--- src/rtl/kamus_pkg.sv ---
// Shared CSR definitions for the kamus core: address map, access ops and fixed values.
// The decoder, EX stage and CSR file all import this package.
package kamus_pkg;

  typedef enum logic [11:0] {
    CSR_MSTATUS   = 12'h300,
    CSR_MISA      = 12'h301,
    CSR_MTVEC     = 12'h305,
    CSR_MSCRATCH  = 12'h340,
    CSR_MEPC      = 12'h341,
    CSR_MCAUSE    = 12'h342,
    CSR_MCYCLE    = 12'hB00,
    CSR_MINSTRET  = 12'hB02,
    CSR_MCYCLEH   = 12'hB80,
    CSR_MINSTRETH = 12'hB82,
    CSR_MHARTID   = 12'hF14
  } csr_t;

  typedef enum logic [1:0] {
    CSR_W = 2'd0,
    CSR_S = 2'd1,
    CSR_C = 2'd2
  } csr_op_t;

  localparam logic [31:0] MISA_VALUE = 32'h4000_0100;

  function automatic logic csr_is_ro(logic [11:0] addr);
    return (addr == CSR_MISA) || (addr == CSR_MHARTID);
  endfunction

endpackage

--- src/rtl/kamus_csr_counter64.sv ---
// 64-bit free-running counter with independently writable 32-bit halves.
// A write to either half takes precedence over the increment in that cycle.
module kamus_csr_counter64 (
  input  logic        clk_i,
  input  logic        rst_i,
  input  logic        inc_i,
  input  logic        we_lo_i,
  input  logic        we_hi_i,
  input  logic [31:0] wdata_i,
  output logic [63:0] count_o
);

  logic [63:0] count_q, count_d;

  always_comb begin
    count_d = count_q;
    if (we_lo_i) begin
      count_d[31:0] = wdata_i;
    end else if (we_hi_i) begin
      count_d[63:32] = wdata_i;
    end else if (inc_i) begin
      count_d = count_q + 64'd1;
    end
  end

  always_ff @(posedge clk_i) begin
    if (rst_i) begin
      count_q <= '0;
    end else begin
      count_q <= count_d;
    end
  end

  assign count_o = count_q;

endmodule

--- src/rtl/kamus_csr.sv ---
// Machine-mode CSR file: combinational read of the old value, read-modify-write at the edge,
// trap entry / mret handling of mstatus/mepc/mcause, and the mcycle/minstret counters.
module kamus_csr
  import kamus_pkg::*;
#(
  parameter logic [31:0] HART_ID     = 32'h0,
  parameter logic [31:0] MTVEC_RESET = 32'h0000_0000
) (
  input  logic        clk_i,
  input  logic        rst_i,
  input  logic        csr_en_i,
  input  logic [11:0] csr_addr_i,
  input  logic [1:0]  csr_op_i,
  input  logic        csr_we_i,
  input  logic [31:0] csr_wdata_i,
  output logic [31:0] csr_rdata_o,
  output logic        csr_illegal_o,
  input  logic        retire_i,
  input  logic        trap_i,
  input  logic [31:0] trap_cause_i,
  input  logic [31:0] trap_pc_i,
  input  logic        mret_i,
  output logic [31:0] mtvec_o,
  output logic [31:0] mepc_o,
  output logic        mie_o
);

  logic        mie_q, mie_d, mpie_q, mpie_d;
  logic [31:0] mtvec_q, mtvec_d, mscratch_q, mscratch_d;
  logic [31:0] mepc_q, mepc_d, mcause_q, mcause_d;
  logic [63:0] mcycle, minstret;
  logic [31:0] old_val, wr_val;
  logic        implemented, wr_en, trap_block;

  always_comb begin
    implemented = 1'b1;
    old_val     = '0;
    case (csr_addr_i)
      CSR_MSTATUS:   old_val = {24'b0, mpie_q, 3'b0, mie_q, 3'b0};
      CSR_MISA:      old_val = MISA_VALUE;
      CSR_MTVEC:     old_val = mtvec_q;
      CSR_MSCRATCH:  old_val = mscratch_q;
      CSR_MEPC:      old_val = mepc_q;
      CSR_MCAUSE:    old_val = mcause_q;
      CSR_MCYCLE:    old_val = mcycle[31:0];
      CSR_MCYCLEH:   old_val = mcycle[63:32];
      CSR_MINSTRET:  old_val = minstret[31:0];
      CSR_MINSTRETH: old_val = minstret[63:32];
      CSR_MHARTID:   old_val = HART_ID;
      default:       implemented = 1'b0;
    endcase
  end

  always_comb begin
    case (csr_op_i)
      CSR_W:   wr_val = csr_wdata_i;
      CSR_S:   wr_val = old_val | csr_wdata_i;
      CSR_C:   wr_val = old_val & ~csr_wdata_i;
      default: wr_val = old_val;
    endcase
  end

  assign csr_rdata_o   = old_val;
  assign csr_illegal_o = csr_en_i & (~implemented | (csr_we_i & csr_is_ro(csr_addr_i)));
  assign wr_en         = csr_en_i & csr_we_i & ~csr_illegal_o;
  // Trap entry and mret own mstatus/mepc/mcause in their cycle; software writes there are lost.
  assign trap_block    = trap_i | mret_i;

  always_comb begin
    mie_d      = mie_q;
    mpie_d     = mpie_q;
    mtvec_d    = mtvec_q;
    mscratch_d = mscratch_q;
    mepc_d     = mepc_q;
    mcause_d   = mcause_q;
    if (wr_en) begin
      case (csr_addr_i)
        CSR_MSTATUS: begin
          mie_d  = wr_val[3];
          mpie_d = wr_val[7];
        end
        CSR_MTVEC:    mtvec_d    = wr_val & ~32'h3;
        CSR_MSCRATCH: mscratch_d = wr_val;
        CSR_MEPC:     mepc_d     = wr_val & ~32'h3;
        CSR_MCAUSE:   mcause_d   = wr_val;
        default: ;
      endcase
    end
    if (trap_block) begin
      mie_d    = mie_q;
      mpie_d   = mpie_q;
      mepc_d   = mepc_q;
      mcause_d = mcause_q;
    end
    if (trap_i) begin
      mepc_d   = trap_pc_i & ~32'h3;
      mcause_d = trap_cause_i;
      mpie_d   = mie_q;
      mie_d    = 1'b0;
    end else if (mret_i) begin
      mie_d  = mpie_q;
      mpie_d = 1'b1;
    end
  end

  always_ff @(posedge clk_i) begin
    if (rst_i) begin
      mie_q      <= 1'b0;
      mpie_q     <= 1'b0;
      mtvec_q    <= MTVEC_RESET & ~32'h3;
      mscratch_q <= '0;
      mepc_q     <= '0;
      mcause_q   <= '0;
    end else begin
      mie_q      <= mie_d;
      mpie_q     <= mpie_d;
      mtvec_q    <= mtvec_d;
      mscratch_q <= mscratch_d;
      mepc_q     <= mepc_d;
      mcause_q   <= mcause_d;
    end
  end

  kamus_csr_counter64 u_mcycle (
    .clk_i   (clk_i),
    .rst_i   (rst_i),
    .inc_i   (1'b1),
    .we_lo_i (wr_en && (csr_addr_i == CSR_MCYCLE)),
    .we_hi_i (wr_en && (csr_addr_i == CSR_MCYCLEH)),
    .wdata_i (wr_val),
    .count_o (mcycle)
  );

  kamus_csr_counter64 u_minstret (
    .clk_i   (clk_i),
    .rst_i   (rst_i),
    .inc_i   (retire_i),
    .we_lo_i (wr_en && (csr_addr_i == CSR_MINSTRET)),
    .we_hi_i (wr_en && (csr_addr_i == CSR_MINSTRETH)),
    .wdata_i (wr_val),
    .count_o (minstret)
  );

  assign mtvec_o = mtvec_q;
  assign mepc_o  = mepc_q;
  assign mie_o   = mie_q;

endmodule

--- config.mk ---
export PLATFORM = asap7
export DESIGN_NAME = kamus_csr
export DESIGN_NICKNAME = d
export VERILOG_FILES = /design/src/rtl/kamus_pkg.sv /design/src/rtl/kamus_csr_counter64.sv /design/src/rtl/kamus_csr.sv
export SDC_FILE = /design/constraint.sdc
export NUM_CORES = 1
export LEC_CHECK = 0
export BUFFER_PORTS_ARGS = -buffer_cell BUFx4_ASAP7_75t_R
export CORE_ASPECT_RATIO = 0.75
export CORE_MARGIN = 1
export CORE_UTILIZATION = 61
export CORNER = WC
export DETAILED_ROUTE_END_ITERATION = 12
export GPL_TIMING_DRIVEN = 0
export MAX_ROUTING_LAYER = M5
export PLACE_DENSITY = 0.9
export SYNTH_ARGS = -nofsm -noshare
export SYNTH_HDL_FRONTEND = slang
export SYNTH_HIERARCHICAL = 1
export SYNTH_MINIMUM_KEEP_SIZE = 0
export SYNTH_SLANG_ARGS = --single-unit
--- constraint.sdc ---
# times in ps, capacitances in fF
create_clock -name clk_i -period 790 [get_ports clk_i]
set_input_delay 158 -clock clk_i [delete_from_list [all_inputs] [get_ports clk_i]]
set_output_delay 158 -clock clk_i [all_outputs]
set_load 1 [all_outputs]
--- asap7_excerpts/config.mk ---
# From asap7/config.mk (excerpt)
# The design's config.mk overrides what is set with ?=.
export DONT_USE_CELLS          = *x1p*_ASAP7* *xp*_ASAP7*
export DONT_USE_CELLS          += SDF* ICG*
export IO_PLACER_H             ?= M4
export IO_PLACER_V             ?= M5
export MIN_ROUTING_LAYER       ?= M2
export MIN_CLK_ROUTING_LAYER   ?= M4
export MAX_ROUTING_LAYER       ?= M7
--- asap7_excerpts/tech.lef ---
# From asap7/lef/asap7_tech_1x_201209.lef (excerpt)
LAYER M2
  TYPE ROUTING ;
  DIRECTION HORIZONTAL ;
  WIDTH 0.018 ;
  PITCH 0.045 0.036 ;
END M2
LAYER M3
  TYPE ROUTING ;
  DIRECTION VERTICAL ;
  PITCH 0.036 ;
  WIDTH 0.018 ;
END M3
LAYER M4
  TYPE ROUTING ;
  DIRECTION HORIZONTAL ;
  PITCH 0.048 ;
  WIDTH 0.024 ;
END M4
LAYER M5
  TYPE ROUTING ;
  DIRECTION VERTICAL ;
  PITCH 0.048 ;
  WIDTH 0.024 ;
END M5
LAYER M6
  TYPE ROUTING ;
  DIRECTION HORIZONTAL ;
  PITCH 0.064 ;
  WIDTH 0.032 ;
END M6
LAYER M7
  TYPE ROUTING ;
  DIRECTION VERTICAL ;
  PITCH 0.064 ;
  WIDTH 0.032 ;
  TYPE ROUTING ;
  DIRECTION VERTICAL ;
END M7
# From asap7/lef/asap7sc7p5t_28_R_1x_220121a.lef (excerpt)
SITE asap7sc7p5t
  CLASS CORE ;
  SIZE 0.054 BY 0.270 ;
END asap7sc7p5t
--- asap7_excerpts/setRC.tcl ---
# From asap7/setRC.tcl (excerpt)
# Resistance in kohm and capacitance in fF, per um of wire. Final timing uses extracted values instead.
set_layer_rc -layer M2 -resistance 4.62311E-02 -capacitance 1.84542E-01
set_layer_rc -layer M3 -resistance 3.63251E-02 -capacitance 1.53955E-01
set_layer_rc -layer M4 -resistance 2.03083E-02 -capacitance 1.89434E-01
set_layer_rc -layer M5 -resistance 1.93005E-02 -capacitance 1.71593E-01
set_layer_rc -layer M6 -resistance 1.18619E-02 -capacitance 1.76146E-01
set_layer_rc -layer M7 -resistance 1.25311E-02 -capacitance 1.47030E-01
set_wire_rc -signal -resistance 3.23151E-02 -capacitance 1.73323E-01
set_wire_rc -clock -resistance 5.13971E-02 -capacitance 1.44549E-01
--- asap7_excerpts/cells.lib ---
/* An excerpt, not the whole library; the values are those that the flow read. It holds, for a
   selection of cell families, the type with the most instances after synthesis of run 1. It also
   covers part of the worst setup path after layout of run 1. Some of that path's arcs have their
   delay table, with only the index points near the path's slews and loads. Of an arc's conditions,
   only those that set its delay on the path are kept. All files have the units and conditions of
   the first. Everything else is left out. */
/* asap7/lib/NLDM/asap7sc7p5t_AO_RVT_SS_nldm_211120.lib.gz */
library (asap7sc7p5t_AO_RVT_SS_nldm_211120) {
  delay_model : table_lookup;
  capacitive_load_unit (1,ff);
  leakage_power_unit : "1pW";
  time_unit : "1ps";
  voltage_unit : "1V";
  nom_temperature : 100;
  nom_voltage : 0.63;
  operating_conditions (PVT_0P63V_100C) {
    process : 1;
    temperature : 100;
    voltage : 0.63;
  }
  lu_table_template (delay_template_7x7_x1) {
    variable_1 : input_net_transition;
    variable_2 : total_output_net_capacitance;
  }
  cell (AO21x1_ASAP7_75t_R) {
    area : 0.08748;
    leakage_power () {
      value : 1595.57;
    }
    pin (Y) {
      direction : output;
      function : "(A1 * A2) + (B)";
    }
    pin (A1) {
      direction : input;
      capacitance : 0.514506;
      rise_capacitance : 0.514506;
      fall_capacitance : 0.50706;
    }
    pin (A2) {
      direction : input;
      capacitance : 0.528252;
      rise_capacitance : 0.528014;
      fall_capacitance : 0.528252;
    }
    pin (B) {
      direction : input;
      capacitance : 0.529141;
      rise_capacitance : 0.525341;
      fall_capacitance : 0.529141;
    }
  }
  cell (AO222x2_ASAP7_75t_R) {
    area : 0.17496;
    pin (Y) {
      direction : output;
      function : "(A1 * A2) + (B1 * B2) + (C1 * C2)";
      timing () {
        related_pin : "A2";
        timing_sense : positive_unate;
        timing_type : combinational;
        when : "(A1 * B1 * !B2 * !C1 * !C2)";
        cell_rise (delay_template_7x7_x1) {
          index_1 ("40, 80");
          index_2 ("1.44, 2.88");
          values ( \
            "47.1501, 53.4636", \
            "56.5922, 62.9726" \
          );
        }
      }
    }
    pin (A1) {
      direction : input;
      capacitance : 0.505873;
      rise_capacitance : 0.501948;
      fall_capacitance : 0.505873;
    }
    pin (A2) {
      direction : input;
      capacitance : 0.476042;
      rise_capacitance : 0.476042;
      fall_capacitance : 0.475;
    }
    pin (B1) {
      direction : input;
      capacitance : 0.502801;
      rise_capacitance : 0.49837;
      fall_capacitance : 0.502801;
    }
    pin (B2) {
      direction : input;
      capacitance : 0.460242;
      rise_capacitance : 0.460242;
      fall_capacitance : 0.458465;
    }
    pin (C1) {
      direction : input;
      capacitance : 0.547447;
      rise_capacitance : 0.547447;
      fall_capacitance : 0.546457;
    }
    pin (C2) {
      direction : input;
      capacitance : 0.504078;
      rise_capacitance : 0.504078;
      fall_capacitance : 0.498613;
    }
  }
}
/* asap7/lib/NLDM/asap7sc7p5t_INVBUF_RVT_SS_nldm_220122.lib.gz */
library (asap7sc7p5t_INVBUF_RVT_SS_nldm_211120) {
  lu_table_template (delay_template_7x7_x1) {
    variable_1 : input_net_transition;
    variable_2 : total_output_net_capacitance;
  }
  cell (BUFx2_ASAP7_75t_R) {
    area : 0.0729;
    leakage_power () {
      value : 1885.9;
    }
    pin (Y) {
      direction : output;
      function : "A";
      timing () {
        related_pin : "A";
        timing_sense : positive_unate;
        timing_type : combinational;
        cell_rise (delay_template_7x7_x1) {
          index_1 ("10, 20, 40, 80, 160");
          index_2 ("2.88, 5.76, 11.52");
          values ( \
            "31.6256, 41.1868, 59.9505", \
            "35.1704, 44.8399, 63.53", \
            "41.9959, 51.6744, 70.2806", \
            "52.3365, 62.1418, 80.8792", \
            "66.7068, 76.5867, 95.437" \
          );
        }
      }
    }
    pin (A) {
      direction : input;
      capacitance : 0.5065;
      rise_capacitance : 0.5065;
      fall_capacitance : 0.506375;
    }
  }
  cell (BUFx4_ASAP7_75t_R) {
    area : 0.10206;
    pin (Y) {
      direction : output;
      function : "A";
      timing () {
        related_pin : "A";
        timing_sense : positive_unate;
        timing_type : combinational;
        cell_rise (delay_template_7x7_x1) {
          index_1 ("10, 20, 40");
          index_2 ("2.88, 5.76");
          values ( \
            "35.2431, 41.2353", \
            "38.878, 44.8562", \
            "46.5593, 52.5005" \
          );
        }
      }
    }
    pin (A) {
      direction : input;
      capacitance : 0.511385;
      rise_capacitance : 0.511385;
      fall_capacitance : 0.510635;
    }
  }
  cell (INVx1_ASAP7_75t_R) {
    area : 0.04374;
    leakage_power () {
      value : 707.158;
    }
    pin (Y) {
      direction : output;
      function : "!A";
    }
    pin (A) {
      direction : input;
      capacitance : 0.578766;
      rise_capacitance : 0.578766;
      fall_capacitance : 0.578112;
    }
  }
}
/* asap7/lib/NLDM/asap7sc7p5t_SEQ_RVT_SS_nldm_220123.lib */
library (asap7sc7p5t_SEQ_RVT_SS_nldm_220123) {
  cell (DFFHQNx1_ASAP7_75t_R) {
    area : 0.2916;
    leakage_power () {
      value : 3148.24;
    }
    pin (QN) {
      direction : output;
      function : "IQN";
    }
    pin (CLK) {
      direction : input;
      capacitance : 0.446638;
      rise_capacitance : 0.446567;
      fall_capacitance : 0.446638;
    }
    pin (D) {
      direction : input;
      capacitance : 0.524726;
      rise_capacitance : 0.524726;
      fall_capacitance : 0.518657;
    }
    ff (IQN,IQNN) {
      clocked_on : "CLK";
      next_state : "!D";
    }
  }
}
/* asap7/lib/NLDM/asap7sc7p5t_SIMPLE_RVT_SS_nldm_211120.lib.gz */
library (asap7sc7p5t_SIMPLE_RVT_SS_nldm_211120) {
  lu_table_template (delay_template_7x7_x1) {
    variable_1 : input_net_transition;
    variable_2 : total_output_net_capacitance;
  }
  cell (AND2x2_ASAP7_75t_R) {
    area : 0.08748;
    pin (Y) {
      direction : output;
      function : "(A * B)";
      timing () {
        related_pin : "B";
        timing_sense : positive_unate;
        timing_type : combinational;
        cell_rise (delay_template_7x7_x1) {
          index_1 ("20, 40, 80");
          index_2 ("2.88, 5.76, 11.52");
          values ( \
            "38.5289, 48.544, 67.4141", \
            "44.7979, 54.791, 73.6516", \
            "54.1786, 64.3634, 83.3068" \
          );
        }
      }
    }
    pin (A) {
      direction : input;
      capacitance : 0.447496;
      rise_capacitance : 0.447496;
      fall_capacitance : 0.437154;
    }
    pin (B) {
      direction : input;
      capacitance : 0.490388;
      rise_capacitance : 0.489888;
      fall_capacitance : 0.490388;
    }
  }
  cell (NOR2x1_ASAP7_75t_R) {
    area : 0.08748;
    pin (Y) {
      direction : output;
      function : "(!A * !B)";
      timing () {
        related_pin : "A";
        timing_sense : negative_unate;
        timing_type : combinational;
        cell_rise (delay_template_7x7_x1) {
          index_1 ("20, 40");
          index_2 ("0.72, 1.44, 2.88, 5.76");
          values ( \
            "18.4022, 23.1218, 32.4145, 50.7577", \
            "22.2957, 27.9085, 37.6717, 56.067" \
          );
        }
      }
    }
    pin (A) {
      direction : input;
      capacitance : 0.940205;
      rise_capacitance : 0.913092;
      fall_capacitance : 0.940205;
    }
    pin (B) {
      direction : input;
      capacitance : 0.955654;
      rise_capacitance : 0.955654;
      fall_capacitance : 0.953931;
    }
  }
  cell (OR2x2_ASAP7_75t_R) {
    area : 0.08748;
    pin (Y) {
      direction : output;
      function : "(A) + (B)";
      timing () {
        related_pin : "B";
        timing_sense : positive_unate;
        timing_type : combinational;
        cell_rise (delay_template_7x7_x1) {
          index_1 ("10, 20");
          index_2 ("1.44, 2.88");
          values ( \
            "27.3071, 32.6016", \
            "30.8943, 36.2329" \
          );
        }
      }
    }
    pin (A) {
      direction : input;
      capacitance : 0.473034;
      rise_capacitance : 0.464643;
      fall_capacitance : 0.473034;
    }
    pin (B) {
      direction : input;
      capacitance : 0.486821;
      rise_capacitance : 0.486821;
      fall_capacitance : 0.485815;
    }
  }
  cell (OR3x1_ASAP7_75t_R) {
    area : 0.08748;
    leakage_power () {
      value : 1201.74;
    }
    pin (Y) {
      direction : output;
      function : "(A) + (B) + (C)";
    }
    pin (A) {
      direction : input;
      capacitance : 0.549179;
      rise_capacitance : 0.549179;
      fall_capacitance : 0.548439;
    }
    pin (B) {
      direction : input;
      capacitance : 0.510903;
      rise_capacitance : 0.504309;
      fall_capacitance : 0.510903;
    }
    pin (C) {
      direction : input;
      capacitance : 0.511424;
      rise_capacitance : 0.50249;
      fall_capacitance : 0.511424;
    }
  }
}
Word-level counts from Yosys, hierarchy flattened
Cells that the tools add are included.

storage, ports and cells
  bits in registers = 254
  bits of input ports = 117
  output and inout port bits = 98

operators by class
  add/sub/neg operators = 2
  equal/unequal tests = 18
  muxes and demuxes = 27
  bitwise logic cells = 12
  reduce and logical (&&, ||, !) cells = 25

operator list
  kind                                                   count
  two-way mux 32 bit                                     14
  case mux 32 bit (10 select lines)                      1
  adder 64 x 1 -> 64 bit, second input constant          2
  case mux 32 bit (3 select lines)                       1
  equality test 12 x 10 -> 1 bit, second input constant  6
  two-way mux 64 bit                                     1
  equality test 12 bit, second input constant            5
  AND 32 bit                                             1
  inverter 32 bit                                        1
  bitwise OR 32 bit                                      1
  nonzero test 2 bit                                     7
  AND reduction 3 bit                                    4
  OR reduction 11 bit                                    1
  two-way mux 1 bit                                      10
  AND reduction 2 bit                                    4
  nonzero test 3 bit                                     2
  AND 1 bit                                              4
  logical AND 1 bit                                      4
  != test 2 x 1 -> 1 bit, second input constant          2
  != test 2 bit, second input constant                   2
  != test 3 bit, second input constant                   1
  inverter 1 bit                                         3
  equality test 2 x 1 -> 1 bit, second input constant    1
  equality test 2 bit, second input constant             1
  other kinds (4)                                        5

Longest topological paths before layout
Gate-level depths: netlist of run 1.

  depth after elaboration = 12
  mapped depth = 16

Hierarchy
The synthesis of run 1 kept the hierarchy.

modules (own cells, without submodules)
  module               instances  cells an instance  area each (sq um)  sequential area each (sq um)
  kamus_csr            1          1135               136.308            36.742
  kamus_csr_counter64  2          608                68.147             18.662

Worst setup path after synthesis of run 1
OpenSTA, ideal clock, no wires.

  path kind = in2reg
  start point = input csr_addr_i[3]
  end point = register u_minstret.count_q[47], in the netlist u_minstret/count_o[47]
  setup time = 8.5 ps
  arrival = 755.9 ps
  required time = 781.5 ps
  path slack = 25.7 ps
  stages on the path = 16
  path through = BUFx6f > NOR3x2 > BUFx6f > AND2x4 > AND3x1 > BUFx3 > BUFx2 > AND3x1 > INVx1 > BUFx2 > AO21x1 > BUFx2 > BUFx2 > AO21x1 > AO32x1 > BUFx2

on the way
  cells in the longest elaborated chain, start to end = 11

ends and longest elaborated chain
  item                                                                   RTL line                            text
  start, declared                                                        kamus_csr.sv:12                     input logic [11:0] csr_addr_i,
  equality test 12 x 10 -> 1 bit (tied with other cells)                 kamus_pkg.sv:28, kamus_csr.sv:38
  OR reduction 11 bit (no line)                                          --
  two-way mux 1 bit                                                      kamus_csr.sv:38                     case (csr_addr_i)
  inverter 1 bit                                                         kamus_csr.sv:64                     assign csr_illegal_o = csr_en_i & (~implemented | (csr_we_i & csr_is_ro(csr_addr_i)));
  bitwise OR 1 bit                                                       kamus_csr.sv:64
  AND 1 bit                                                              kamus_csr.sv:64
  inverter 1 bit                                                         kamus_csr.sv:65                     assign wr_en = csr_en_i & csr_we_i & ~csr_illegal_o;
  AND 1 bit                                                              kamus_csr.sv:65
  logical AND 1 bit, on equally long branches                            kamus_csr.sv:139, kamus_csr.sv:138
  nonzero test 2 bit (no line) / inverter 1 bit (equally long branches)  --
  AND reduction 2 bit (no line)                                          --
  end signal, assigned                                                   kamus_csr_counter64.sv:30           count_q <= count_d;
  end, declared                                                          kamus_csr_counter64.sv:13           logic [63:0] count_q, count_d;

Parallel ways exist; a longest one is shown, timed or not.
A chain may end at the register's enable or synchronous reset.

Worst setup path after layout of run 1
  start point = input csr_addr_i[4]
  end point = output csr_rdata_o[1]

on the way
  cells in the longest elaborated chain, start to end = 2

ends and longest elaborated chain
  item                                                                           RTL line         text
  equality test 12 bit / equality test 12 x 10 -> 1 bit (equally long branches)  kamus_csr.sv:38
  case mux 32 bit (10 select lines) (*)                                          kamus_csr.sv:38
  end, declared                                                                  kamus_csr.sv:16  output logic [31:0] csr_rdata_o,

Every way passes the cells marked *; elsewhere a longest branch is shown, timed or not.

Use of the excerpt's cells after synthesis of run 1
instances and area
  cell type                      count  area (sq um)
  INVx1                          313    13.691
  DFFHQNx1                       254    74.066
  BUFx2                          206    15.017
  OR3x1                          139    12.160
  AO21x1                         129    11.285
  NOR2x1                         87     7.611
  AND2x2                         84     7.348
  OR2x2                          66     5.774
  AO222x2                        16     2.799
  types not in the excerpt (39)  1057   122.851
  all cells                      2351   272.602

Worst setup path after layout of run 1, arc by arc
Extracted parasitics: loads include the wires, and delays are computed at the effective capacitance, not at the whole load.

start of the path
  path kind = in2out
  input arrival = 158.0 ps

arc by arc
  cell type  arc    edge in and out  wire delay to the input (ps)  slew at the input (ps)  load capacitance (fF)  cell delay (ps)
  BUFx4      A->Y   fall->fall       0.0                           0.1                     3.51                   39.2
  NOR2x1     A->Y   fall->rise       0.6                           22.3                    2.80                   32.4
  AND5x2     D->Y   rise->rise       0.2                           48.2                    13.12                  108.2
  BUFx2      A->Y   rise->rise       0.9                           109.4                   7.91                   73.9
  AND2x2     B->Y   rise->rise       1.7                           65.7                    7.79                   66.7
  AO222x2    A2->Y  rise->rise       2.2                           66.2                    0.57                   49.5
  OR2x2      B->Y   rise->rise       0.0                           16.6                    0.61                   26.6
  BUFx2      A->Y   rise->rise       0.0                           11.7                    3.35                   33.6
  BUFx4      A->Y   rise->rise       0.5                           30.4                    1.25                   39.5

end of the path
  arrival = 634.0 ps
  required time = 632.0 ps
  path slack = -2.0 ps

==> results.py, run 1 <==
metrics = {
    "sta": {
        "min_period_over_period_pct": 100.3,
        "worst_slew_pin_slew_ps": 195.6,
        "setup_ws_ps": -2.009,
        "skew_ps": 13.34,
        "rsz0062_at_grt": "false",
        "setup_violations": 1,
        "slew_viol_final": 0,
        "finalHoldViolations": 0,
        "period_needed_ps": 792.0,
        "max-slew-margin-rel_pct": 38.88,
        "fmax_mhz": 1263,
        "tns_ps": -2.009,
    },
    "critical_path": {
        "ff2ff_setup_slack_ps": 127,
        "setup.worst_path.class": "in -> out",
        "crit_path_end_kind": "primary output",
        "r2r_end": "u_minstret/count_o[38]",
        "worstPathArrival_ps": 634,
        "worstRegToRegCells": 10,
        "crit_fanout": 14,
        "start_kind": "primary input",
        "crit_required_ps": 632,
        "r2r_start": "u_mcycle/count_o[38]",
    },
    "place": {
        "dpl_cell_area_sq_um": 297.7,
        "post-place-ws_ps": -100.2,
        "dp.cells": 2697,
        "portBuffers": 205,
        "gp_congestion": 0.8808,
        "place_hpwl_um": 8280,
    },
    "pwr": {
        "p_leak_nw": 4262,
        "powerDensity_mw_per_mm2": 2193,
        "ir_drop_mv": 1.650,
    },
    "layout": {
        "drive_above_1_share_pct": 34.34,
        "final_common_cell": "INVx1",
        "final_cell_mix": "INVx1 (312), DFFHQNx1 (254), BUFx4 (205)",
        "multiInputGateArea_sq_um": 167.1,
        "instances_no_fill": 2723,
        "nNetsFinal": 2696,
        "seq_area_sq_um": 74.07,
        "final_cell_area_sq_um": 305.0,
        "diodes": 0,
        "fillers": 2104,
        "syn_to_final_growth_pct": 11.88,
    },
    "clock_network": {
        "htree_levels": 1,
        "clock_latency_ps": 127,
        "cts-root-buf": "BUFx8",
        "cts_sinks": 254,
        "cts.repair.resized": 3,
        "hold_buffers": 0,
        "cts_tree": "done",
        "cts_buffer_depth": 3,
        "cts_setup_buffers": 0,
        "cts_buffers": 16,
        "clkSlewWorstSetupHoldPaths_ps": 22,
    },
    "hold_path": {
        "whs_path_depth": 3,
        "worstHoldStart": "trap_cause_i[12]",
        "hold_end": "mcause_q[12]",
        "hold_path.class": "in -> reg",
    },
    "detailed_routing": {
        "totalWireLength_um": 10380,
        "drtAntennaViolNets": 0,
        "avgRoutedWirePerCell_um": 3.813,
        "drtIter0Drc": 1056,
        "dr.pass1.iters": 7,
        "vias_per_cell": 10.13,
        "vias": 27590,
        "drc": 0,
    },
    "yosys": {
        "yosysUniqueCellTypes": 48,
        "synth_flop_cell": "DFFHQNx1",
        "yosysSeqAreaShare_pct": 27.17,
        "netlist_instances": 2351,
        "synth_async_sr_flop_share_pct": 0,
        "ys_ff_latch": 254,
        "yosysWarnings": 34,
        "avgSynthCellArea_sq_um": 0.1160,
        "syn_area_sq_um": 272.6,
    },
    "die": {
        "die_h_um": 20.31,
        "row_count": 67,
        "core_area_sq_um": 440.6,
        "die_w_um": 26.41,
        "start_util_pct": 61.88,
        "die_area_sq_um": 536.3,
        "io_pins": 215,
    },
    "global_route": {
        "gr-total-overflow": 0,
        "grt_pass1_vias": 23100,
        "grt_first_pass_wirelength_um": 14500,
        "track_usage_pct": 28.84,
        "grt_max_degree": 25,
    },
    "job": {
        "drv_cap": 0,
    },
    "run_status": {
        "violations": "negative setup slack",
        "status": "complete, but fails checks",
    },
}
==> cells in the mapped netlist, types with 2 or more instances <==
cell        n  share of area [%]
AOI221x1    2               0.15
AOI21x1    76                3.3
OR4x1     117                4.4
OA33x2      5               0.27
AOI22x1    27                1.4
AO221x1    35                1.9
OR3x1     139                4.5
OAI22x1    31                1.7
BUFx6f      9               0.48
INVx1     313                5.0
BUFx2     206                5.5
AO33x2     16               0.86
AND3x1     92                3.0
OAI21x1    61                2.6
AND2x2     84                2.7
AO222x2    16                1.0
OA22x2      5               0.27
NOR3x1      6               0.35
OA31x2      3               0.24
NAND3x1    11               0.65
OA222x2    12               0.77
OR5x1      52                2.2
AND5x1      5               0.21
OR2x2      66                2.1
BUFx3      13               0.42
AND4x1     22               0.82
NAND2x1   120                3.9
AO21x1    129                4.1
AND2x4      2               0.11
AO22x1     17               0.82
NOR2x1     87                2.8
DFFHQNx1  254                 27
AO32x1     68                2.9
XNOR2x2    42                2.5
AOI211x1   29                1.9
OA211x2    44                1.9
OA21x2    124                4.6
==> worst max-delay path: stages <==
cell     delay (ps)
BUFx4            39
NOR2x1           32
AND5x2          108
BUFx2            74
AND2x2           67
AO222x2          49
OR2x2            27
BUFx2            34
BUFx4            39
==> cells by family after synthesis <==
| logic type | after synthesis | synth area share, % |
|---|---|---|
| buf+inv | 542 | 11.53 |
| xor+xnor | 43 | 2.530 |
| compound gates | 701 | 30.72 |
| flops | 254 | 27.17 |
| simple gates | 809 | 28.02 |
| other cells | 2 | 0.03209 |
==> cell type report <==
type	instances	share of cell area [%]
Clock inverter	4	0.1434
Inverter	313	4.494
Clock buffer	24	2.242
Buffer	227	5.784
Tap cell	134	1.281
Multi-Input combinational cell	1553	54.78
Tie cell	9	0.1291
Sequential cell	254	24.28
Timing Repair Buffer	205	6.860
==> per-layer routing <==
metal | up-vias | track usage [%] | share of wire (%) | wire length [um]
M6 | 0 | - | 0 | 0
M3 | 4375 | 40.58 | 42 | 4350
M1 | 8882 | - | - | -
M7 | - | - | 0 | 0
M4 | 755 | 16.62 | 28 | 2872
M5 | 0 | 4.397 | 4.5 | 466
M2 | 13570 | 47.56 | 26 | 2692
==> report_power, final <==
| group | internal, W | switching (W) |
|---|---|---|
| Sequential | 0.000306 | 0.00000444 |
| Clock | 0.000146 | 0.000117 |
| Combinational | 0.0000371 | 0.0000535 |
| Total | 0.000489 | 0.000175 |
==> registers in the layout, indices dropped and copies added (netlist names) <==
register	cells
mepc_o	30
u_minstret/count_o	64
mpie_q	1
u_mcycle/count_o	64
mie_o	1
mscratch_q	32
mcause_q	32
mtvec_o	30
==> worst max-delay path by stage <==
stage                   from  slack (ps)                      to
2_1_floorplan  csr_addr_i[3]          26  u_minstret/count_o[47]
3_3_place_gp   csr_addr_i[4]         -89  u_minstret/count_o[48]
3_5_place_dp   csr_addr_i[4]        -100  u_minstret/count_o[48]
4_1_cts        csr_addr_i[9]           5           csr_illegal_o
5_1_grt        csr_addr_i[4]           4          csr_rdata_o[0]
6_report       csr_addr_i[4]          -2          csr_rdata_o[1]
==> per-stage QoR <==
step                      utilization [%]   power, W  hold WS, ps
after floorplan                         -  0.0003767        93.71
after global placement              67.58  0.0004092        96.28
after detailed placement            67.58  0.0004104        96.64
after CTS                           69.24  0.0006593        78.46
after global routing                69.23  0.0006719        76.49
final                               69.23  0.0006688        76.76
Note: power is estimated with default switching activity, not from simulation.
==> run 2: changes to the inputs <==
==> constraint.sdc (replaced) <==
# times in ps, capacitances in fF
create_clock -name clk_i -period 776 [get_ports clk_i]
set_input_delay 155.2 -clock clk_i [delete_from_list [all_inputs] [get_ports clk_i]]
set_output_delay 155.2 -clock clk_i [all_outputs]
set_load 1 [all_outputs]
==> results.py, run 2 (synthesized netlist as in run 1, its figures left out) <==
metrics = {
    "detailed_routing": {
        "drc": 0,
        "totalWireLength_um": 10380,
        "vias_per_cell": 10.08,
        "vias": 27480,
        "avgRoutedWirePerCell_um": 3.811,
        "dr.pass1.iters": 7,
        "drtIter0Drc": 1156,
        "drtAntennaViolNets": 0,
    },
    "place": {
        "dp.cells": 2697,
        "dpl_cell_area_sq_um": 297.7,
        "place_hpwl_um": 8280,
        "portBuffers": 205,
        "gp_congestion": 0.8808,
    },
    "die": {
        "die_area_sq_um": 536.3,
        "core_area_sq_um": 440.6,
        "die_h_um": 20.31,
        "row_count": 67,
        "die_w_um": 26.41,
        "io_pins": 215,
        "start_util_pct": 61.88,
    },
    "sta": {
        "fmax_mhz": 1280,
        "max-slew-margin-rel_pct": 40.38,
        "skew_ps": 13.23,
        "finalHoldViolations": 0,
        "slew_viol_final": 0,
        "setup_violations": 12,
        "min_period_over_period_pct": 100.7,
        "rsz0062_at_grt": "false",
        "period_needed_ps": 781.5,
        "worst_slew_pin_slew_ps": 190.8,
        "setup_ws_ps": -5.533,
    },
    "run_status": {
        "status": "complete, but fails checks",
        "violations": "negative setup slack",
    },
    "layout": {
        "final_common_cell": "INVx1",
        "instances_no_fill": 2725,
        "drive_above_1_share_pct": 34.39,
        "syn_to_final_growth_pct": 12.00,
        "final_cell_area_sq_um": 305.3,
        "diodes": 0,
        "nNetsFinal": 2698,
        "final_cell_mix": "INVx1 (312), DFFHQNx1 (254), BUFx4 (205)",
    },
    "clock_network": {
        "cts-root-buf": "BUFx8",
        "htree_levels": 1,
        "clock_latency_ps": 127,
        "cts_buffers": 16,
        "cts_buffer_depth": 3,
        "clkSlewWorstSetupHoldPaths_ps": 22,
        "cts_sinks": 254,
        "cts_setup_buffers": 0,
        "cts_tree": "done",
        "hold_buffers": 0,
    },
    "hold_path": {
        "hold_path.class": "in -> reg",
        "hold_end": "mcause_q[12]",
        "whs_path_depth": 3,
        "worstHoldStart": "trap_cause_i[12]",
    },
    "critical_path": {
        "start_kind": "primary input",
        "path_common_cell": "BUFx2",
        "crit_fanout": 10,
        "r2r_start": "u_mcycle/count_o[38]",
        "setup.worst_path.class": "in -> reg",
        "slowest_delay_ps": 62,
        "cp_top_family": "buffers and inverters",
        "worstRegToRegCells": 10,
        "worstPathArrival_ps": 896,
        "r2r_end": "u_minstret/count_o[38]",
        "critPathBufInv": 9,
        "crit_path_end_kind": "register",
        "crit_slowest_cell": "AND3x1",
        "crit_required_ps": 891,
        "ff2ff_setup_slack_ps": 112,
        "crit_chain": "BUFx4 -> NOR2x1 -> AND3x1 -> BUFx3 -> AND3x1 -> BUFx3 -> BUFx4f -> AND3x1 -> INVx1 -> BUFx2 -> AO21x1 -> BUFx2 -> BUFx2 -> AO21x1 -> AO32x1 -> BUFx2",
    },
    "pwr": {
        "p_total_w": 0.0006801,
        "p_leak_nw": 4275,
        "powerDensity_mw_per_mm2": 2228,
        "p_switching_w": 0.0001780,
        "ir_drop_mv": 1.676,
        "power_switching_share_pct": 26.17,
        "seq_power_share_pct": 46.5,
        "clockPowerShare_pct": 39.4,
        "pwr-share-comb_pct": 14.1,
        "p_int_w": 0.0004978,
    },
    "job": {
        "drv_cap": 0,
    },
    "global_route": {
        "gr-total-overflow": 0,
        "grt_max_degree": 25,
        "track_usage_pct": 28.88,
        "grt_pass1_vias": 23150,
        "grt_first_pass_wirelength_um": 14510,
    },
}
run 2: cell types whose count changed in the layout (fill, tap and decap cells not counted):
| cell | delta |
|---|---|
| BUFx3 | -2 |
| BUFx6f | +1 |
| BUFx4f | +3 |
run 2: power by group through the flow:
stage          registers, W  clock network, W  logic [W]
6_report           0.000316          0.000268  0.0000957
3_3_place_gp       0.000326                 0  0.0000903
5_1_grt            0.000316          0.000272  0.0000959
3_5_place_dp       0.000326                 0  0.0000914
2_1_floorplan      0.000325                 0  0.0000580
4_1_cts            0.000316          0.000263  0.0000917
run 2: through the flow:
| stage | util, % | setup WS, ps | setup TNS, ps | hold slack (ps) |
|---|---|---|---|---|
| 2_1_floorplan | - | 14.49 | 0 | 93.71 |
| 3_3_place_gp | 67.58 | -100.4 | -5848 | 96.28 |
| 3_5_place_dp | 67.58 | -111.4 | -7079 | 96.64 |
| 4_1_cts | 69.27 | 4.280 | 0 | 75.66 |
| 5_1_grt | 69.30 | 2.517 | 0 | 73.72 |
| 6_report | 69.30 | -5.533 | -39.66 | 75.36 |
run 2: cell type report:
type	count	area, sq um
plain buffers	229	17.96
clock buffers	24	6.838
clock inverters	4	0.4374
fillers	2097	135.2
inverters	313	13.71
multi-input cells	1553	167.1
flip-flops and latches	254	74.07
well taps	134	3.907
tie cells	9	0.3937
repair buffers	205	20.92
run 2: repair_timing:
item / 4_1_cts / 5_1_grt
resized for setup: 6 / 6
setup endpoints to repair: 8 / 17
pin swaps: 0 / 0
run 2: worst min-delay path, stage by stage:
cell and delay (ps):
BUFx4 34, AOI22x1 15, AOI21x1 15
run 2: layer usage:
layer  global-route usage (%)  vias up  part of all wire, %  wire length [um]
M1                          -     8886                    -                 -
M2                      47.95    13660                   26              2687
M3                      40.59     4177                   42              4353
M4                      16.27      762                   28              2864
M5                      4.480        0                  4.6               478
M6                          -        0                    0                 0
M7                          -        -                    0                 0
run 2: worst max-delay path by stage:
stage / from / end / cells after the start
after floorplan: csr_addr_i[3] / u_minstret/count_o[47] / 16
after global placement: csr_addr_i[4] / u_minstret/count_o[48] / 16
after detailed placement: csr_addr_i[4] / u_minstret/count_o[48] / 16
after CTS: csr_addr_i[9] / csr_rdata_o[30] / 9
after global routing: csr_addr_i[4] / u_minstret/count_o[45] / 16
final: csr_addr_i[4] / u_minstret/count_o[47] / 16
